This run uses the ASAP7 PDK with modified .lib files. The gates' delay, capacitance and power values were changed, so the results differ from those of the original ASAP7. The other PDK files (.lef, .gds, wire RC) are unchanged.

===== config.mk =====
export PLATFORM = asap7
export DESIGN_NAME = pipe_wb_stage
export DESIGN_NICKNAME = d
export VERILOG_FILES = /design/src/rtl/pipe_wb_stage_pkg.sv /design/src/rtl/pipe_wb_stage_wb_entry_reg.sv /design/src/rtl/pipe_wb_stage.sv
export SDC_FILE = /design/constraint.sdc
export NUM_CORES = 1
export LEC_CHECK = 0
export BC_NLDM_LIB_FILES = /design/modified/asap7sc7p5t_AO_RVT_FF_nldm_211120.lib /design/modified/asap7sc7p5t_INVBUF_RVT_FF_nldm_220122.lib /design/modified/asap7sc7p5t_OA_RVT_FF_nldm_211120.lib /design/modified/asap7sc7p5t_SIMPLE_RVT_FF_nldm_211120.lib /design/modified/asap7sc7p5t_SEQ_RVT_FF_nldm_220123.lib
export BUFFER_PORTS_ARGS = -buffer_cell BUFx3_ASAP7_75t_R
export CAP_MARGIN = 20
export CORE_AREA = 1 1 18.7 18.9
export CORNER = BC
export CTS_CLUSTER_SIZE = 10
export DETAILED_ROUTE_END_ITERATION = 8
export DIE_AREA = 0 0 19.7 19.9
export GPL_TIMING_DRIVEN = 0
export PLACE_DENSITY_LB_ADDON = 0.25
export SYNTH_ARGS = -nofsm -noshare
export SYNTH_HDL_FRONTEND = slang
export SYNTH_HIERARCHICAL = 1
export SYNTH_MINIMUM_KEEP_SIZE = 0
export SYNTH_SLANG_ARGS = --single-unit

===== constraint.sdc =====
# times in ps, capacitances in fF
create_clock -name clk -period 230 [get_ports clk]
set_input_delay 46 -clock clk [delete_from_list [all_inputs] [get_ports clk]]
set_output_delay 46 -clock clk [all_outputs]
set_load 0.5 [all_outputs]

===== src/rtl/pipe_wb_stage_pkg.sv =====
// rtl/pipe_wb_stage_pkg.sv - shared state encoding and default widths for the writeback stage
package pipe_wb_stage_pkg;
  localparam int DEF_DATA_W = 32;
  localparam int DEF_ADDR_W = 5;
  localparam int DEF_CTRL_W = 3;

  typedef enum logic [1:0] {
    ST_EMPTY = 2'd0,
    ST_ONE   = 2'd1,
    ST_FULL  = 2'd2
  } wb_state_t;
endpackage


===== src/rtl/pipe_wb_stage_wb_entry_reg.sv =====
// rtl/pipe_wb_stage_wb_entry_reg.sv - load-enabled, reset-to-zero register for one writeback entry
module wb_entry_reg
  import pipe_wb_stage_pkg::*;
#(
  parameter int DATA_W = DEF_DATA_W,
  parameter int ADDR_W = DEF_ADDR_W,
  parameter int CTRL_W = DEF_CTRL_W
) (
  input  logic              clk,
  input  logic              rst,
  input  logic              i_load,
  input  logic [CTRL_W-1:0] i_ctrl,
  input  logic [DATA_W-1:0] i_alu_res,
  input  logic [DATA_W-1:0] i_memdata,
  input  logic [ADDR_W-1:0] i_waddr,
  input  logic              i_wen,
  output logic [CTRL_W-1:0] o_ctrl,
  output logic [DATA_W-1:0] o_alu_res,
  output logic [DATA_W-1:0] o_memdata,
  output logic [ADDR_W-1:0] o_waddr,
  output logic              o_wen
);
  always_ff @(posedge clk) begin
    if (rst) begin
      o_ctrl    <= '0;
      o_alu_res <= '0;
      o_memdata <= '0;
      o_waddr   <= '0;
      o_wen     <= 1'b0;
    end else if (i_load) begin
      o_ctrl    <= i_ctrl;
      o_alu_res <= i_alu_res;
      o_memdata <= i_memdata;
      o_waddr   <= i_waddr;
      o_wen     <= i_wen;
    end
  end
endmodule


===== src/rtl/pipe_wb_stage.sv =====
// rtl/pipe_wb_stage.sv - two-entry registered writeback stage with forwarding outputs
module pipe_wb_stage
  import pipe_wb_stage_pkg::*;
#(
  parameter int DATA_W       = DEF_DATA_W,
  parameter int ADDR_W       = DEF_ADDR_W,
  parameter int CTRL_W       = DEF_CTRL_W,
  parameter int MEMTOREG_BIT = 0
) (
  input  logic              clk,
  input  logic              rst,
  input  logic              flush,
  input  logic              in_valid,
  output logic              in_ready,
  input  logic [CTRL_W-1:0] in_ctrl,
  input  logic [DATA_W-1:0] in_alu_res,
  input  logic [DATA_W-1:0] in_memdata,
  input  logic [ADDR_W-1:0] in_waddr,
  input  logic              in_wen,
  output logic              out_valid,
  input  logic              out_ready,
  output logic [CTRL_W-1:0] out_ctrl,
  output logic [DATA_W-1:0] out_alu_res,
  output logic [DATA_W-1:0] out_memdata,
  output logic [ADDR_W-1:0] out_waddr,
  output logic              out_wen,
  output logic              fwd_valid,
  output logic [ADDR_W-1:0] fwd_addr,
  output logic [DATA_W-1:0] fwd_data,
  output logic [1:0]        occupancy
);
  wb_state_t r_state;
  wb_state_t w_state_next;

  logic w_accept, w_pop, w_load_h, w_load_s, w_h_from_s, w_in_wen;
  logic [CTRL_W-1:0] w_s_ctrl, w_h_ctrl_d;
  logic [DATA_W-1:0] w_s_alu_res, w_s_memdata, w_h_alu_res_d, w_h_memdata_d;
  logic [ADDR_W-1:0] w_s_waddr, w_h_waddr_d;
  logic              w_s_wen, w_h_wen_d, w_h_wen;

  assign in_ready  = (r_state != ST_FULL);
  assign out_valid = (r_state != ST_EMPTY);
  assign occupancy = r_state;
  assign w_accept  = in_valid & in_ready;
  assign w_pop     = out_valid & out_ready;
  // Register-0 writes are dropped on entry so they never reach the forwarding net.
  assign w_in_wen  = in_wen & (in_waddr != '0);

  always_ff @(posedge clk) begin
    if (rst) r_state <= ST_EMPTY;
    else     r_state <= w_state_next;
  end

  always_comb begin
    w_state_next = r_state;
    w_load_h     = 1'b0;
    w_load_s     = 1'b0;
    w_h_from_s   = 1'b0;
    if (flush) begin
      w_state_next = ST_EMPTY;
    end else begin
      case (r_state)
        ST_EMPTY: if (w_accept) begin
          w_load_h     = 1'b1;
          w_state_next = ST_ONE;
        end
        ST_ONE: begin
          if (w_accept && w_pop) begin
            w_load_h = 1'b1;
          end else if (w_accept) begin
            w_load_s     = 1'b1;
            w_state_next = ST_FULL;
          end else if (w_pop) begin
            w_state_next = ST_EMPTY;
          end
        end
        ST_FULL: if (w_pop) begin
          w_load_h     = 1'b1;
          w_h_from_s   = 1'b1;
          w_state_next = ST_ONE;
        end
        default: w_state_next = ST_EMPTY;
      endcase
    end
  end

  assign w_h_ctrl_d    = w_h_from_s ? w_s_ctrl    : in_ctrl;
  assign w_h_alu_res_d = w_h_from_s ? w_s_alu_res : in_alu_res;
  assign w_h_memdata_d = w_h_from_s ? w_s_memdata : in_memdata;
  assign w_h_waddr_d   = w_h_from_s ? w_s_waddr   : in_waddr;
  assign w_h_wen_d     = w_h_from_s ? w_s_wen     : w_in_wen;

  wb_entry_reg #(.DATA_W(DATA_W), .ADDR_W(ADDR_W), .CTRL_W(CTRL_W)) u_head (
    .clk(clk), .rst(rst), .i_load(w_load_h),
    .i_ctrl(w_h_ctrl_d), .i_alu_res(w_h_alu_res_d), .i_memdata(w_h_memdata_d),
    .i_waddr(w_h_waddr_d), .i_wen(w_h_wen_d),
    .o_ctrl(out_ctrl), .o_alu_res(out_alu_res), .o_memdata(out_memdata),
    .o_waddr(out_waddr), .o_wen(w_h_wen)
  );

  wb_entry_reg #(.DATA_W(DATA_W), .ADDR_W(ADDR_W), .CTRL_W(CTRL_W)) u_skid (
    .clk(clk), .rst(rst), .i_load(w_load_s),
    .i_ctrl(in_ctrl), .i_alu_res(in_alu_res), .i_memdata(in_memdata),
    .i_waddr(in_waddr), .i_wen(w_in_wen),
    .o_ctrl(w_s_ctrl), .o_alu_res(w_s_alu_res), .o_memdata(w_s_memdata),
    .o_waddr(w_s_waddr), .o_wen(w_s_wen)
  );

  assign out_wen   = w_h_wen & out_valid;
  assign fwd_valid = out_wen;
  assign fwd_addr  = out_waddr;
  assign fwd_data  = out_ctrl[MEMTOREG_BIT] ? out_memdata : out_alu_res;
endmodule

===== asap7_excerpts/config.mk =====
# From asap7/config.mk (excerpt)
# The design's config.mk overrides what is set with ?=.
export DONT_USE_CELLS          = *x1p*_ASAP7* *xp*_ASAP7*
export DONT_USE_CELLS          += SDF* ICG*
export IO_PLACER_H             ?= M4
export IO_PLACER_V             ?= M5
export MIN_ROUTING_LAYER       ?= M2
export MIN_CLK_ROUTING_LAYER   ?= M4
export MAX_ROUTING_LAYER       ?= M7

===== asap7_excerpts/tech.lef =====
# From asap7/lef/asap7_tech_1x_201209.lef (excerpt)
LAYER M2
  TYPE ROUTING ;
  DIRECTION HORIZONTAL ;
  WIDTH 0.018 ;
  PITCH 0.045 0.036 ;
END M2
LAYER M3
  TYPE ROUTING ;
  DIRECTION VERTICAL ;
  PITCH 0.036 ;
  WIDTH 0.018 ;
END M3
LAYER M4
  TYPE ROUTING ;
  DIRECTION HORIZONTAL ;
  PITCH 0.048 ;
  WIDTH 0.024 ;
END M4
LAYER M5
  TYPE ROUTING ;
  DIRECTION VERTICAL ;
  PITCH 0.048 ;
  WIDTH 0.024 ;
END M5
LAYER M6
  TYPE ROUTING ;
  DIRECTION HORIZONTAL ;
  PITCH 0.064 ;
  WIDTH 0.032 ;
END M6
LAYER M7
  TYPE ROUTING ;
  DIRECTION VERTICAL ;
  PITCH 0.064 ;
  WIDTH 0.032 ;
  TYPE ROUTING ;
  DIRECTION VERTICAL ;
END M7
# From asap7/lef/asap7sc7p5t_28_R_1x_220121a.lef (excerpt)
SITE asap7sc7p5t
  CLASS CORE ;
  SIZE 0.054 BY 0.270 ;
END asap7sc7p5t

===== asap7_excerpts/setRC.tcl =====
# From asap7/setRC.tcl (excerpt)
# Resistance in kohm and capacitance in fF, per um of wire. Final timing uses extracted values instead.
set_layer_rc -layer M2 -resistance 4.62311E-02 -capacitance 1.84542E-01
set_layer_rc -layer M3 -resistance 3.63251E-02 -capacitance 1.53955E-01
set_layer_rc -layer M4 -resistance 2.03083E-02 -capacitance 1.89434E-01
set_layer_rc -layer M5 -resistance 1.93005E-02 -capacitance 1.71593E-01
set_layer_rc -layer M6 -resistance 1.18619E-02 -capacitance 1.76146E-01
set_layer_rc -layer M7 -resistance 1.25311E-02 -capacitance 1.47030E-01
set_wire_rc -signal -resistance 3.23151E-02 -capacitance 1.73323E-01
set_wire_rc -clock -resistance 5.13971E-02 -capacitance 1.44549E-01

===== asap7_excerpts/modified/cells.lib =====
/* modified .lib (not the original values) */
/* An excerpt, not the whole library; the values are the modified ones that the flow read. It holds,
   for a selection of cell families, the type with the most instances after synthesis of run 1. Some
   cells of the worst setup path after layout of run 1 are included. Some of that path's arcs have
   their delay table, with only the index points near the path's slews and loads. Further tables are
   examples, with their first few index points only. All files have the units and conditions of the
   first. Other cells, attributes and tables are omitted. */
/* /design/modified/asap7sc7p5t_AO_RVT_FF_nldm_211120.lib (modified) */
library (asap7sc7p5t_AO_RVT_FF_nldm_211120) {
  delay_model : table_lookup;
  capacitive_load_unit (1,ff);
  leakage_power_unit : "1pW";
  time_unit : "1ps";
  voltage_unit : "1V";
  nom_voltage : 0.77;
  lu_table_template (delay_template_7x7_x1) {
    variable_1 : input_net_transition;
    variable_2 : total_output_net_capacitance;
  }
  power_lut_template (power_template_7x7_x1) {
    variable_1 : input_transition_time;
    variable_2 : total_output_net_capacitance;
  }
  cell (AO21x1_ASAP7_75t_R) {
    area : 0.08748;
    pin (Y) {
      direction : output;
      function : "(A1 * A2) + (B)";
      timing () {
        related_pin : "A1";
        timing_sense : positive_unate;
        timing_type : combinational;
        cell_fall (delay_template_7x7_x1) {
          index_1 ("20, 40, 80");
          index_2 ("0.72, 1.44");
          values ( \
            "16.9496, 18.9521", \
            "20.7792, 22.8268", \
            "26.2673, 28.4475" \
          );
        }
      }
    }
    pin (A1) {
      direction : input;
      capacitance : 0.570407;
      rise_capacitance : 0.570407;
      fall_capacitance : 0.562669;
    }
    pin (A2) {
      direction : input;
      capacitance : 0.583439;
      rise_capacitance : 0.583439;
      fall_capacitance : 0.583281;
    }
    pin (B) {
      direction : input;
      capacitance : 0.583706;
      rise_capacitance : 0.576673;
      fall_capacitance : 0.583706;
    }
  }
  cell (AOI21x1_ASAP7_75t_R) {
    area : 0.11664;
    leakage_power () {
      value : 75.1371;
    }
    pin (Y) {
      direction : output;
      function : "(!A1 * !B) + (!A2 * !B)";
      internal_power () {
        related_pin : "B";
        when : "(!A1 * !A2)";
        rise_power (power_template_7x7_x1) {
          index_1 ("5, 10, 20");
          index_2 ("0.36, 0.72, 1.44");
          values ( \
            "0.246848, 0.250482, 0.25426", \
            "0.242694, 0.24471, 0.248267", \
            "0.24592, 0.246641, 0.247936" \
          );
        }
      }
    }
    pin (A1) {
      direction : input;
      capacitance : 1.14061;
      rise_capacitance : 1.12542;
      fall_capacitance : 1.14061;
    }
    pin (A2) {
      direction : input;
      capacitance : 1.00259;
      rise_capacitance : 1.00173;
      fall_capacitance : 1.00259;
    }
    pin (B) {
      direction : input;
      capacitance : 1.14229;
      rise_capacitance : 1.14229;
      fall_capacitance : 1.14;
    }
  }
}
/* /design/modified/asap7sc7p5t_INVBUF_RVT_FF_nldm_220122.lib (modified) */
library (asap7sc7p5t_INVBUF_RVT_FF_nldm_211120) {
  lu_table_template (delay_template_7x7_x1) {
    variable_1 : input_net_transition;
    variable_2 : total_output_net_capacitance;
  }
  cell (BUFx2_ASAP7_75t_R) {
    area : 0.0729;
    leakage_power () {
      value : 145.254;
    }
    pin (Y) {
      direction : output;
      function : "A";
    }
    pin (A) {
      direction : input;
      capacitance : 0.68091;
      rise_capacitance : 0.68091;
      fall_capacitance : 0.680513;
    }
  }
  cell (BUFx3_ASAP7_75t_R) {
    area : 0.08748;
    pin (Y) {
      direction : output;
      function : "A";
      timing () {
        related_pin : "A";
        timing_sense : positive_unate;
        timing_type : combinational;
        cell_fall (delay_template_7x7_x1) {
          index_1 ("5, 10");
          index_2 ("1.44, 2.88, 5.76");
          values ( \
            "8.15745, 9.23642, 11.0564", \
            "9.23876, 10.3185, 12.134" \
          );
        }
      }
    }
    pin (A) {
      direction : input;
      capacitance : 0.818345;
      rise_capacitance : 0.818172;
      fall_capacitance : 0.818345;
    }
  }
  cell (INVx1_ASAP7_75t_R) {
    area : 0.04374;
    leakage_power () {
      value : 47.6197;
    }
    pin (Y) {
      direction : output;
      function : "!A";
      timing () {
        related_pin : "A";
        timing_sense : negative_unate;
        timing_type : combinational;
        cell_fall (delay_template_7x7_x1) {
          index_1 ("20, 40");
          index_2 ("2.88, 5.76");
          values ( \
            "12.6358, 18.6993", \
            "16.451, 23.9799" \
          );
        }
      }
    }
    pin (A) {
      direction : input;
      capacitance : 0.594833;
      rise_capacitance : 0.5948;
      fall_capacitance : 0.594833;
    }
  }
}
/* /design/modified/asap7sc7p5t_OA_RVT_FF_nldm_211120.lib (modified) */
library (asap7sc7p5t_OA_RVT_FF_nldm_211120) {
  lu_table_template (delay_template_7x7_x1) {
    variable_1 : input_net_transition;
    variable_2 : total_output_net_capacitance;
  }
  cell (OA21x2_ASAP7_75t_R) {
    area : 0.10206;
    leakage_power () {
      value : 208.372;
    }
    pin (Y) {
      direction : output;
      function : "(A1 * B) + (A2 * B)";
      timing () {
        related_pin : "A1";
        timing_sense : positive_unate;
        timing_type : combinational;
        cell_rise (delay_template_7x7_x1) {
          index_1 ("5, 10, 20");
          index_2 ("1.44, 2.88, 5.76");
          values ( \
            "14.0443, 16.3166, 20.209", \
            "15.3566, 17.6295, 21.5188", \
            "17.8726, 20.1221, 24.0035" \
          );
        }
      }
    }
    pin (A1) {
      direction : input;
      capacitance : 0.599806;
      rise_capacitance : 0.591816;
      fall_capacitance : 0.599806;
    }
    pin (A2) {
      direction : input;
      capacitance : 0.629035;
      rise_capacitance : 0.629035;
      fall_capacitance : 0.628968;
    }
    pin (B) {
      direction : input;
      capacitance : 0.617231;
      rise_capacitance : 0.617231;
      fall_capacitance : 0.610374;
    }
  }
}
/* /design/modified/asap7sc7p5t_SIMPLE_RVT_FF_nldm_211120.lib (modified) */
library (asap7sc7p5t_SIMPLE_RVT_FF_nldm_250407) {
  lu_table_template (delay_template_7x7) {
    variable_1 : input_net_transition;
    variable_2 : total_output_net_capacitance;
  }
  power_lut_template (power_template_7x7) {
    variable_1 : input_transition_time;
    variable_2 : total_output_net_capacitance;
  }
  cell (AND2x2_ASAP7_75t_R) {
    area : 0.08748;
    cell_leakage_power : 169.071;
    leakage_power () {
      value : 169.071;
    }
    pin (Y) {
      direction : output;
      function : "(A * B)";
      timing () {
        related_pin : "A";
        timing_sense : positive_unate;
        timing_type : combinational;
        cell_rise (delay_template_7x7) {
          index_1 ("5, 10, 20");
          index_2 ("1.44, 2.88, 5.76");
          values ( \
            "14.3666, 16.8266, 21.0701", \
            "15.3255, 17.7832, 22.0211", \
            "17.0369, 19.5076, 23.758" \
          );
        }
      }
    }
    pin (A) {
      direction : input;
      capacitance : 0.548561;
      rise_capacitance : 0.548561;
      fall_capacitance : 0.537609;
    }
    pin (B) {
      direction : input;
      capacitance : 0.559701;
      rise_capacitance : 0.558855;
      fall_capacitance : 0.559701;
    }
  }
  cell (NAND2x1_ASAP7_75t_R) {
    area : 0.08748;
    cell_leakage_power : 142.394;
    leakage_power () {
      value : 142.394;
    }
    pin (Y) {
      direction : output;
      function : "(!A) + (!B)";
      timing () {
        related_pin : "A";
        timing_sense : negative_unate;
        timing_type : combinational;
        cell_rise (delay_template_7x7) {
          index_1 ("5, 10");
          index_2 ("0.72, 1.44, 2.88");
          values ( \
            "4.26522, 5.36646, 7.50712", \
            "5.16669, 6.27451, 8.42974" \
          );
        }
      }
      internal_power () {
        related_pin : "B";
        rise_power (power_template_7x7) {
          index_1 ("5, 10, 20");
          index_2 ("0.72, 1.44, 2.88");
          values ( \
            "0.227913, 0.249183, 0.268644", \
            "0.20787, 0.226324, 0.247788", \
            "0.200784, 0.211824, 0.226634" \
          );
        }
      }
    }
    pin (A) {
      direction : input;
      capacitance : 0.960292;
      rise_capacitance : 0.960292;
      fall_capacitance : 0.930326;
    }
    pin (B) {
      direction : input;
      capacitance : 0.961689;
      rise_capacitance : 0.960257;
      fall_capacitance : 0.961689;
    }
  }
  cell (NOR2x1_ASAP7_75t_R) {
    area : 0.08748;
    cell_leakage_power : 42.2031;
    leakage_power () {
      value : 42.2031;
    }
    pin (Y) {
      direction : output;
      function : "(!A * !B)";
      timing () {
        related_pin : "A";
        timing_sense : negative_unate;
        timing_type : combinational;
        cell_rise (delay_template_7x7) {
          index_1 ("5, 10");
          index_2 ("0.72, 1.44");
          values ( \
            "6.38392, 8.16131", \
            "7.53061, 9.36473" \
          );
        }
      }
    }
    pin (A) {
      direction : input;
      capacitance : 0.904235;
      rise_capacitance : 0.873783;
      fall_capacitance : 0.904235;
    }
    pin (B) {
      direction : input;
      capacitance : 0.916478;
      rise_capacitance : 0.916478;
      fall_capacitance : 0.914851;
    }
  }
  cell (OR2x2_ASAP7_75t_R) {
    area : 0.08748;
    cell_leakage_power : 201.85;
    leakage_power () {
      value : 201.85;
    }
    pin (Y) {
      direction : output;
      function : "(A) + (B)";
      timing () {
        related_pin : "A";
        timing_sense : positive_unate;
        timing_type : combinational;
        cell_rise (delay_template_7x7) {
          index_1 ("5, 10, 20");
          index_2 ("1.44, 2.88");
          values ( \
            "8.71306, 10.1498", \
            "9.66508, 11.0981", \
            "11.4594, 12.8924" \
          );
        }
      }
    }
    pin (A) {
      direction : input;
      capacitance : 0.671719;
      rise_capacitance : 0.656968;
      fall_capacitance : 0.671719;
    }
    pin (B) {
      direction : input;
      capacitance : 0.669289;
      rise_capacitance : 0.669289;
      fall_capacitance : 0.668621;
    }
  }
}
/* /design/modified/asap7sc7p5t_SEQ_RVT_FF_nldm_220123.lib (modified) */
library (asap7sc7p5t_SEQ_RVT_FF_nldm_220123) {
  lu_table_template (delay_template_7x7) {
    variable_1 : input_net_transition;
    variable_2 : total_output_net_capacitance;
  }
  power_lut_template (passive_power_template_7x1) {
    variable_1 : input_transition_time;
  }
  cell (DFFHQNx1_ASAP7_75t_R) {
    area : 0.2916;
    leakage_power () {
      value : 173.303;
    }
    pin (QN) {
      direction : output;
      function : "IQN";
      timing () {
        related_pin : "CLK";
        timing_sense : non_unate;
        timing_type : rising_edge;
        cell_fall (delay_template_7x7) {
          index_1 ("5, 10");
          index_2 ("0.72, 1.44, 2.88");
          values ( \
            "30.6099, 33.9995, 39.4872", \
            "32.0587, 35.4512, 40.9402" \
          );
        }
      }
    }
    pin (CLK) {
      direction : input;
      capacitance : 0.433268;
      rise_capacitance : 0.429483;
      fall_capacitance : 0.433268;
      internal_power () {
        when : "(!D * !QN)";
        fall_power (passive_power_template_7x1) {
          index_1 ("5, 10");
          values ( \
            "0.970818, 0.962981" \
          );
        }
      }
    }
    pin (D) {
      direction : input;
      capacitance : 0.51572;
      rise_capacitance : 0.51572;
      fall_capacitance : 0.513982;
    }
    ff (IQN,IQNN) {
      clocked_on : "CLK";
      next_state : "!D";
    }
  }
}

# results with the modified .lib
* Word level (Yosys, flattened, before mapping)
Cells that the tools add are included.
** Cells by class
- Eq/ne operators :: 7
- Multiplexer cells :: 22
- Bitwise logic cells :: 4
- Reductions and logical operators :: 6
** Operator list (number)
- two-way mux 32 bit :: 3
- two-way mux 1 bit :: 10
- two-way mux 2 bit :: 5
- inequality test 2 bit, second input constant :: 4
- one-hot mux 2 bit (3 select lines) :: 1
- two-way mux 5 bit :: 1
- nonzero test 5 bit :: 1
- bitwise AND 1 bit :: 4
- AND reduction 4 bit :: 1
- two-way mux 3 bit :: 1
- inequality test 3 bit, second input constant :: 1
- one-hot mux 1 bit (3 select lines) :: 1
- equality test 2 x 1 -> 1 bit, second input constant :: 1
- equality test 2 bit, second input constant :: 1
- zero test 2 bit :: 1
- nonzero test 2 bit :: 1
- OR reduction 2 bit :: 1
- logical AND 1 bit :: 1
** Storage, ports and cells
- Bits in registers :: 148
- Bits of input ports :: 78
- Logic and storage cells :: 50

* Logic depth before layout (Yosys ltp)
Gate-level depths: netlist of run 1.
- Depth in word-level cells :: 6
- Depth in mapped cells :: 8
- Mapped depth without buffers :: 6

* By module
The synthesis of run 1 kept the hierarchy.
** By module, submodules not included
- wb_entry_reg :: times used 2, cells each 389, area an instance 49.033 um^2
- pipe_wb_stage :: times used 1, cells each 265, area an instance 24.684 um^2

* Worst setup path before layout of run 1
No wires, ideal clock.
- Path kind :: reg2reg
- From :: reg r_state[1] (netlist: occupancy[1])
- To :: reg u_head.o_memdata[0]
- Arrival :: 155.4 ps
- Slack :: 60.0 ps
- Stages on the path, launching flop included :: 9
- Buffers on the path :: 2
- Clock period less this slack :: 170.0 ps
- Path through :: DFFHQNx1 -> AND2x2 -> AO21x1 -> AND2x2 -> OA21x2 -> BUFx12f -> BUFx6f -> OR2x2 -> AOI21x1
** On the way
- Cells in the longest elaborated chain, start to end :: 6
- Elaborated cells between the ends (all ways) :: 16
- Classes of those cells :: 3 x eq/ne; 8 x mux; 2 x bitwise; 3 x reduce/logical
** Ends and longest elaborated chain
- start: declaration :: RTL line pipe_wb_stage.sv:32 : wb_state_t r_state;
- start signal: assignment :: RTL line pipe_wb_stage.sv:51 : else r_state <= w_state_next;
- inequality test 2 bit or nonzero test 2 bit (tied branches) :: RTL line pipe_wb_stage.sv:41, pipe_wb_stage.sv:42
- bitwise AND 1 bit (on tied branches) :: RTL line pipe_wb_stage.sv:44, pipe_wb_stage.sv:45
- logical AND 1 bit :: RTL line pipe_wb_stage.sv:68 : if (w_accept && w_pop) begin
- two-way mux 1 bit :: RTL line pipe_wb_stage.sv:68
- one-hot mux 1 bit (3 select lines) (*) :: RTL line pipe_wb_stage.sv:62 : case (r_state)
- two-way mux 1 bit (*) :: RTL line pipe_wb_stage.sv:59 : if (flush) begin
- named net w_load_h :: RTL line pipe_wb_stage.sv:35 : logic w_accept, w_pop, w_load_h, w_load_s, w_h_from_s, w_in_wen;
- end signal: assignment :: RTL line pipe_wb_stage_wb_entry_reg.sv:33 : o_memdata <= i_memdata;
- end: declaration :: RTL line pipe_wb_stage_wb_entry_reg.sv:19 : output logic [DATA_W-1:0] o_memdata,
The timed path passes the listed nets; every way through them passes the cells marked *.
A chain may end at the register's enable or synchronous reset.

* Worst setup path in the final report of run 1
- From :: reg u_head.o_ctrl[0]
- To :: out fwd_data[29]
** On the way
- Cells in the longest elaborated chain, start to end :: 1
** Ends and longest elaborated chain
- start: declaration :: RTL line pipe_wb_stage_wb_entry_reg.sv:17 : output logic [CTRL_W-1:0] o_ctrl,
- start signal: assignment :: RTL line pipe_wb_stage_wb_entry_reg.sv:31 : o_ctrl <= i_ctrl;
- two-way mux 32 bit :: RTL line pipe_wb_stage.sv:112 : assign fwd_data = out_ctrl[MEMTOREG_BIT] ? out_memdata : out_alu_res;
- end: declaration :: RTL line pipe_wb_stage.sv:29 : output logic [DATA_W-1:0] fwd_data,
No other way between the ends.

* Cells and area after synthesis of run 1, for the excerpt's cell types
** Instances and area
- NAND2x1 :: number 150, total area 13.122 um^2
- INVx1 :: number 150, total area 6.561 um^2
- DFFHQNx1 :: number 148, total area 43.157 um^2
- AOI21x1 :: number 146, total area 17.029 um^2
- OR2x2 :: number 134, total area 11.722 um^2
- AND2x2 :: number 108, total area 9.448 um^2
- AO21x1 :: number 37, total area 3.237 um^2
- BUFx2 :: number 31, total area 2.260 um^2
- BUFx3 :: number 8, total area 0.700 um^2
- OA21x2 :: number 2, total area 0.204 um^2
- NOR2x1 :: number 2, total area 0.175 um^2
- other types (13) :: number 127, total area 15.134 um^2
- all cells :: number 1043, total area 122.749 um^2

* Slew, load and delay along the final worst setup path of run 1
Loads are pin plus wire capacitance. Wire resistance can move a delay away from a plain table lookup.
** Start of the path
- Path kind :: reg2out
- Launch clock arrival :: 42.9 ps
** Arc by arc
- DFFHQNx1 :: arc CLK->QN, transitions rise->fall, wire delay to the input 0.0 ps, input transition 8.3 ps, load capacitance 1.94 fF, arc delay 36.8 ps, output arrival 79.7 ps
- INVx2 :: arc A->Y, transitions fall->rise, wire delay to the input 0.1 ps, input transition 19.3 ps, load capacitance 6.71 fF, arc delay 14.4 ps, output arrival 94.1 ps
- INVx1 :: arc A->Y, transitions rise->fall, wire delay to the input 1.4 ps, input transition 21.8 ps, load capacitance 4.27 fF, arc delay 15.6 ps, output arrival 111.1 ps
- BUFx2 :: arc A->Y, transitions fall->fall, wire delay to the input 0.9 ps, input transition 23.3 ps, load capacitance 11.02 fF, arc delay 19.6 ps, output arrival 131.7 ps
- AO21x1 :: arc A1->Y, transitions fall->fall, wire delay to the input 3.1 ps, input transition 24.1 ps, load capacitance 0.96 fF, arc delay 18.4 ps, output arrival 153.2 ps
- BUFx3 :: arc A->Y, transitions fall->fall, wire delay to the input 0.1 ps, input transition 7.9 ps, load capacitance 0.91 fF, arc delay 8.4 ps, output arrival 161.7 ps
** End of the path
- Arrival :: 161.8 ps
- Required time :: 184.0 ps
- Slack :: 22.2 ps

# results with the modified .lib
==> results of run 1 <==
-- worst min path at each step --
stage	startpoint	endpoint	slack, ps	cells after the start
2_1_floorplan	u_head/o_memdata[0]	u_head/o_memdata[0]	37	2
3_3_place_gp	u_head/o_memdata[25]	u_head/o_memdata[25]	37	2
3_5_place_dp	u_head/o_alu_res[17]	u_head/o_alu_res[17]	37	2
4_1_cts	in_ctrl[2]	u_skid/o_ctrl[2]	6	3
5_1_grt	in_alu_res[25]	u_skid/o_alu_res[25]	4	3
6_report	in_alu_res[25]	u_skid/o_alu_res[25]	6	3
-- metal layers --
layer  vias to the layer above  wire, um  GRT usage
M6                           0         0          0
M4                         101       252     0.0351
M2                        4558      1240      0.208
M1                        3602         -          -
M5                           0       150     0.0319
M3                         356      1290      0.174
M7                           -         0          0
-- power by group through the flow --
stage                     registers [mW]  clock network, mW  logic, mW
after detailed placement            1.41                  0      0.387
after global routing                1.38               1.03      0.403
after CTS                           1.38              0.999      0.388
final                               1.38              0.985      0.383
after global placement              1.41                  0      0.387
after floorplan                     1.41                  0      0.232
-- cell families (layout without fill, tap and decap cells) --
| family | Yosys count | in the layout | synth area share |
|---|---|---|---|
| AND/OR/NAND/NOR | 412 | 412 | 0.297 |
| flip-flops | 148 | 148 | 0.352 |
| buffers and inverters | 227 | 450 | 0.126 |
| AO/OA/AOI/OAI | 256 | 256 | 0.226 |
-- through the flow --
stage	instance area [sq um]	power (mW)	utilization	hold slack, ps
floorplan	123	1.64	-	36.6
global placement	143	1.80	0.456	37.1
detailed placement	143	1.80	0.456	37.2
CTS	149	2.77	0.473	6.25
global route	149	2.81	0.473	4.02
finish	149	2.75	0.473	6.22
-- worst reg2reg max path, stage by stage, from the launching register on --
cell      delay [ps]
DFFHQNx1          50
AND2x2            27
AO21x1            15
AND2x2            14
OA21x2            20
BUFx12f           12
BUFx6f            16
OR2x2             12
AOI21x1            7
-- registers in the layout (all words and copies together) (netlist names) --
| name | cells |
|---|---|
| u_head/o_waddr | 5 |
| u_skid/o_alu_res | 32 |
| u_head/o_alu_res | 32 |
| u_skid/o_memdata | 32 |
| u_head/o_wen | 1 |
| u_skid/o_ctrl | 3 |
| u_head/o_memdata | 32 |
| u_skid/o_waddr | 5 |
| u_head/o_ctrl | 3 |
| occupancy | 2 |
| u_skid/o_wen | 1 |
-- cell type report --
type,count,area (sq um)
Buffer,75,8.70
Fill cell,1760,166
Timing Repair Buffer,192,16.8
Sequential cell,148,43.2
Inverter,152,6.72
Tap cell,132,3.85
Clock inverter,10,1.11
Multi-Input combinational cell,668,64.2
Clock buffer,21,4.45
-- cells in the mapped netlist, drive strengths merged (2+ instances only) --
library cell,count
AND2,108
AND3,3
AO21,106
AOI21,146
BUF,75
DFFHQN,148
INV,152
NAND2,150
NOR2,2
OA21,2
OR2,146
OR4,2
-- what timing repair did --
action	CTS	global route
setup endpoints to repair	0	1
resized for setup	0	1
hold buffers	0	0
==> impl_metrics.env, run 1 <==
export IMPL_status="finished, final reports clean"
export IMPL_arrival_ps=162
export IMPL_die_w_um=19.7
export IMPL_vdd_drop_max_mv=6.42
export IMPL_critical_path_startpoint="u_head/o_ctrl[0]"
export IMPL_tightest_slew_ps=43.8
export IMPL_ios=193
export IMPL_crit_family="buffers and inverters"
export IMPL_combinationalPowerShare=0.139
export IMPL_power_leakage_nw=164
export IMPL_layout_common_cells="200 x BUFx3, 150 x NAND2x1, 149 x INVx1"
export IMPL_io_buffers=192
export IMPL_slew_violations=0
export IMPL_layout_setup_ws_ps=22.2
export IMPL_path_class="reg -> out"
export IMPL_slowest_delay_ps=37
export IMPL_numCtsBuffers=17
export IMPL_yosysWarnings=34
export IMPL_diodes=0
export IMPL_power_density_mw_per_mm2=18500
export IMPL_end_kind="primary output"
export IMPL_p_seq_frac=0.502
export IMPL_nets=1332
export IMPL_synth_area_leaders="DFFHQNx1 35%, AOI21x1 14%, NAND2x1 11%, OR2x2 9.5%, AND2x2 7.7%"
export IMPL_dieHeight_um=19.9
export IMPL_min_period_ps=208
export IMPL_grt_pass1_vias=8556
export IMPL_core_sq_um=315
export IMPL_switchingPower_uw=599
export IMPL_critPathBufInv=4
export IMPL_drive_gt1_frac=0.495
export IMPL_pwr_share_clk=0.358
export IMPL_synth_nets=1121
export IMPL_synth_cell_types=24
export IMPL_yosysTopAreaCell="DFFHQNx1"
export IMPL_drt_vias_per_instance=6.16
export IMPL_hold_violations=0
export IMPL_drc=0
export IMPL_synth_seq_cells=148
export IMPL_clk_latency_ps=44
export IMPL_cts_tree="built"
export IMPL_drtIter0Drc=149
export IMPL_p_int_mw=2.15
export IMPL_crit_chain="INVx2, INVx1, BUFx2, AO21x1, BUFx3"
export IMPL_cp_depth=5
export IMPL_reg2reg_from="occupancy[1]"
export IMPL_r2r_end="u_head/o_memdata[14]"
export IMPL_grt_max_degree=17
export IMPL_dpl_cell_count=1367
export IMPL_htreeDepth=4
export IMPL_track_usage=0.0917
export IMPL_fin_cells=1398
export IMPL_synth_area_sq_um=123
export IMPL_crit_required_ps=184
export IMPL_dp_hpwl_mm=2.26
export IMPL_synthFlopType="DFFHQNx1"
export IMPL_wl_per_cell_um=2.10
export IMPL_drv_cap=0
export IMPL_setup_tns_ps=0
export IMPL_cp_slowest_cell="DFFHQNx1"
export IMPL_std_cell_rows=66
export IMPL_drt_wl_total_mm=2.93
export IMPL_async_flop_share=0
export IMPL_cts_root_buf="BUFx4"
export IMPL_clkSinkCount=148
export IMPL_cp_max_fo=10
export IMPL_grt_overflow=0
export IMPL_crit_end="fwd_data[29]"
export IMPL_maxSlewHeadroom=0.863
export IMPL_seq_area_frac_synth=0.352
export IMPL_finalSetupViolations=0
export IMPL_syn_inst=1043
export IMPL_gp_congestion=0.558
export IMPL_post_cts_setup_buffers=0
export IMPL_ant_nets=0
export IMPL_syn_area_per_cell_sq_um=0.118
export IMPL_ff2ff_path_depth=8
export IMPL_rsz0062_at_grt="no"
export IMPL_switching_share=0.218
export IMPL_reg2reg_setup_slack_ps=46
export IMPL_dieArea_sq_um=392
export IMPL_final_common_cell="BUFx3"
export IMPL_fin_crit_sh=0.903
export IMPL_area_growth_syn_to_layout_pct=21.4
export IMPL_fin_worst_skew_ps=3.62
export IMPL_worst_setup_path_start_kind="flip-flop"
export IMPL_vias=8617
export IMPL_hp_class="in -> reg"
export IMPL_clock_path_buffers=2
export IMPL_start_util=0.390
export IMPL_grt_pass1_wl_mm=4.43
export IMPL_preCtsSetupSlack_ps=48.4
export IMPL_clk_pin_slew_ps=9
export IMPL_yosysTopAreaCellShare=0.352
export IMPL_fmax_mhz=4810
export IMPL_firstDrtPassIters=2
No activity file was read; power rests on OpenSTA's default activity.
==> inputs of run 2 (changes only) <==
--- a/config.mk
+++ b/config.mk
@@ -17,6 +17,4 @@
 export PLACE_DENSITY_LB_ADDON = 0.25
 export SYNTH_ARGS = -nofsm -noshare
 export SYNTH_HDL_FRONTEND = slang
-export SYNTH_HIERARCHICAL = 1
-export SYNTH_MINIMUM_KEEP_SIZE = 0
 export SYNTH_SLANG_ARGS = --single-unit
# results with the modified .lib
==> impl_metrics.env, run 2 <==
export IMPL_status="finished, final reports clean"
export IMPL_layout_common_cells="195 x BUFx3, 149 x INVx1, 147 x DFFHQNx1"
export IMPL_yosys_top_cells_count="148 x DFFHQNx1, 147 x INVx1, 145 x OA211x2"
export IMPL_yosysTopAreaCell="DFFHQNx1"
export IMPL_power_leakage_nw=133
export IMPL_final_common_cell="BUFx3"
export IMPL_drv_cap=0
export IMPL_fin_worst_skew_ps=3.17
export IMPL_cts_root_buf="BUFx4"
export IMPL_synth_area_sq_um=124
export IMPL_clkSinkCount=148
export IMPL_worst_setup_path_start_kind="flip-flop"
export IMPL_setup_tns_ps=0
export IMPL_syn_inst=944
export IMPL_grt_overflow=0
export IMPL_yosysWarnings=1
export IMPL_async_flop_share=0
export IMPL_hp_class="in -> reg"
export IMPL_m2_length_mm=1.45
export IMPL_synthFlopType="DFFHQNx1"
export IMPL_start_util=0.393
export IMPL_drc=0
export IMPL_arrival_ps=179
export IMPL_firstDrtPassIters=4
export IMPL_diodes=0
export IMPL_vias=10585
export IMPL_synth_area_leaders="DFFHQNx1 35%, AO211x2 14%, OA211x2 14%, AND5x1 6.9%, BUFx2 5.7%"
export IMPL_synth_nets=1022
export IMPL_vdd_drop_max_mv=6.64
export IMPL_power_density_mw_per_mm2=19600
export IMPL_drive_gt1_frac=0.520
export IMPL_io_buffers=192
export IMPL_drtIter0Drc=284
export IMPL_reg2reg_setup_slack_ps=60
export IMPL_crit_required_ps=184
export IMPL_yosysTopAreaCellShare=0.349
export IMPL_dp_hpwl_mm=2.86
export IMPL_end_kind="primary output"
export IMPL_fin_crit_sh=0.976
export IMPL_dieHeight_um=19.9
export IMPL_whs_path_depth=3
export IMPL_numCtsBuffers=17
export IMPL_fmax_mhz=4450
export IMPL_ctsResizeCount=0
export IMPL_utilization=0.473
export IMPL_hold_violations=0
export IMPL_die_w_um=19.7
export IMPL_cts_tree="built"
export IMPL_path_class="reg -> out"
export IMPL_reg2reg_from="occupancy[1]"
export IMPL_rsz0062_at_grt="no"
export IMPL_track_usage=0.113
export IMPL_maxSlewHeadroom=0.795
export IMPL_wl_m3_mm=1.71
export IMPL_std_cell_rows=66
export IMPL_ff2ff_path_depth=6
export IMPL_gp_congestion=0.568
export IMPL_post_cts_setup_buffers=0
export IMPL_clk_latency_ps=43
export IMPL_ios=193
export IMPL_worstHoldStart="out_ready"
export IMPL_grt_pass1_vias=9151
export IMPL_htreeDepth=4
export IMPL_r2r_end="u_head.o_alu_res[8]"
export IMPL_dieArea_sq_um=392
export IMPL_seq_area_frac_synth=0.349
export IMPL_finalSetupViolations=0
export IMPL_tightest_slew_ps=65.7
export IMPL_synth_seq_cells=148
export IMPL_drt_vias_per_instance=8.14
export IMPL_ant_nets=0
export IMPL_wl_per_cell_um=2.86
export IMPL_route_m4_wl_um=444
export IMPL_cts_hold_buf=0
export IMPL_clock_path_buffers=2
export IMPL_nets=1233
export IMPL_clk_pin_slew_ps=8
export IMPL_min_to="occupancy[1]"
export IMPL_drt_wl_total_mm=3.72
export IMPL_syn_area_per_cell_sq_um=0.131
export IMPL_area_growth_syn_to_layout_pct=20.6
export IMPL_cp_max_fo=10
export IMPL_synth_cell_types=28
export IMPL_critical_path_startpoint="occupancy[0]"
export IMPL_core_sq_um=315
export IMPL_slew_violations=0
export IMPL_grt_max_degree=17
export IMPL_p_total_mw=2.91
export IMPL_grt_pass1_wl_mm=5.36
export IMPL_min_period_ps=225
export IMPL_yosysMostFrequentCell="DFFHQNx1"
[run 2: worst max-delay path by stage]
stage | to | cells past startpoint
floorplan | out_wen | 5
global placement | out_wen | 6
detailed placement | out_wen | 6
CTS | out_wen | 6
global route | out_wen | 6
finish | out_wen | 6
[run 2: cells by family (layout without fill, tap and decap cells)]
family	Yosys count	after routing	share of synthesized area
AO/OA/AOI/OAI	330	330	0.359
buffers and inverters	274	498	0.137
flip-flops	148	148	0.349
AND/OR/NAND/NOR	192	192	0.154
[run 2: per-layer routing]
layer	GRT usage	vias up
M1	-	3842
M2	0.275	5739
M3	0.217	884
M4	0.0311	118
M5	0.0286	2
M6	0	0
M7	0	-
[run 2: power by group]
group          internal, mW  switching, mW
combinational         0.324          0.280
clock                 0.526          0.364
sequential             1.40         0.0221
[run 2: critical path: stages, from the launching register on]
cell and delay (ps):
DFFHQNx2 54, BUFx2 21, BUFx2 17, NAND2x1 8, AND2x2 17, BUFx2 9, BUFx3 7
[run 2: metrics by stage]
| step | instances | hold WS, ps | area (sq um) | setup WS [ps] |
|---|---|---|---|---|
| final | 1300 | 19.6 | 149 | 5.44 |
| after global routing | 1300 | 16.8 | 149 | 0.358 |
| after CTS | 1300 | 17.8 | 149 | 0.0930 |
| after global placement | 1268 | 45.4 | 144 | 46.4 |
| after detailed placement | 1268 | 45.4 | 144 | 46.9 |
| after floorplan | 944 | 44.8 | 124 | 71.2 |
[run 2: layout make-up]
type | count | area (sq um)
inverter | 151 | 6.69
buffer | 123 | 10.2
tap | 132 | 3.85
timing repair buffer | 192 | 16.8
fill | 1659 | 166
clock inverter | 8 | 0.569
clock buffer | 24 | 4.18
sequential | 148 | 43.2
multi-input combinational | 522 | 63.5
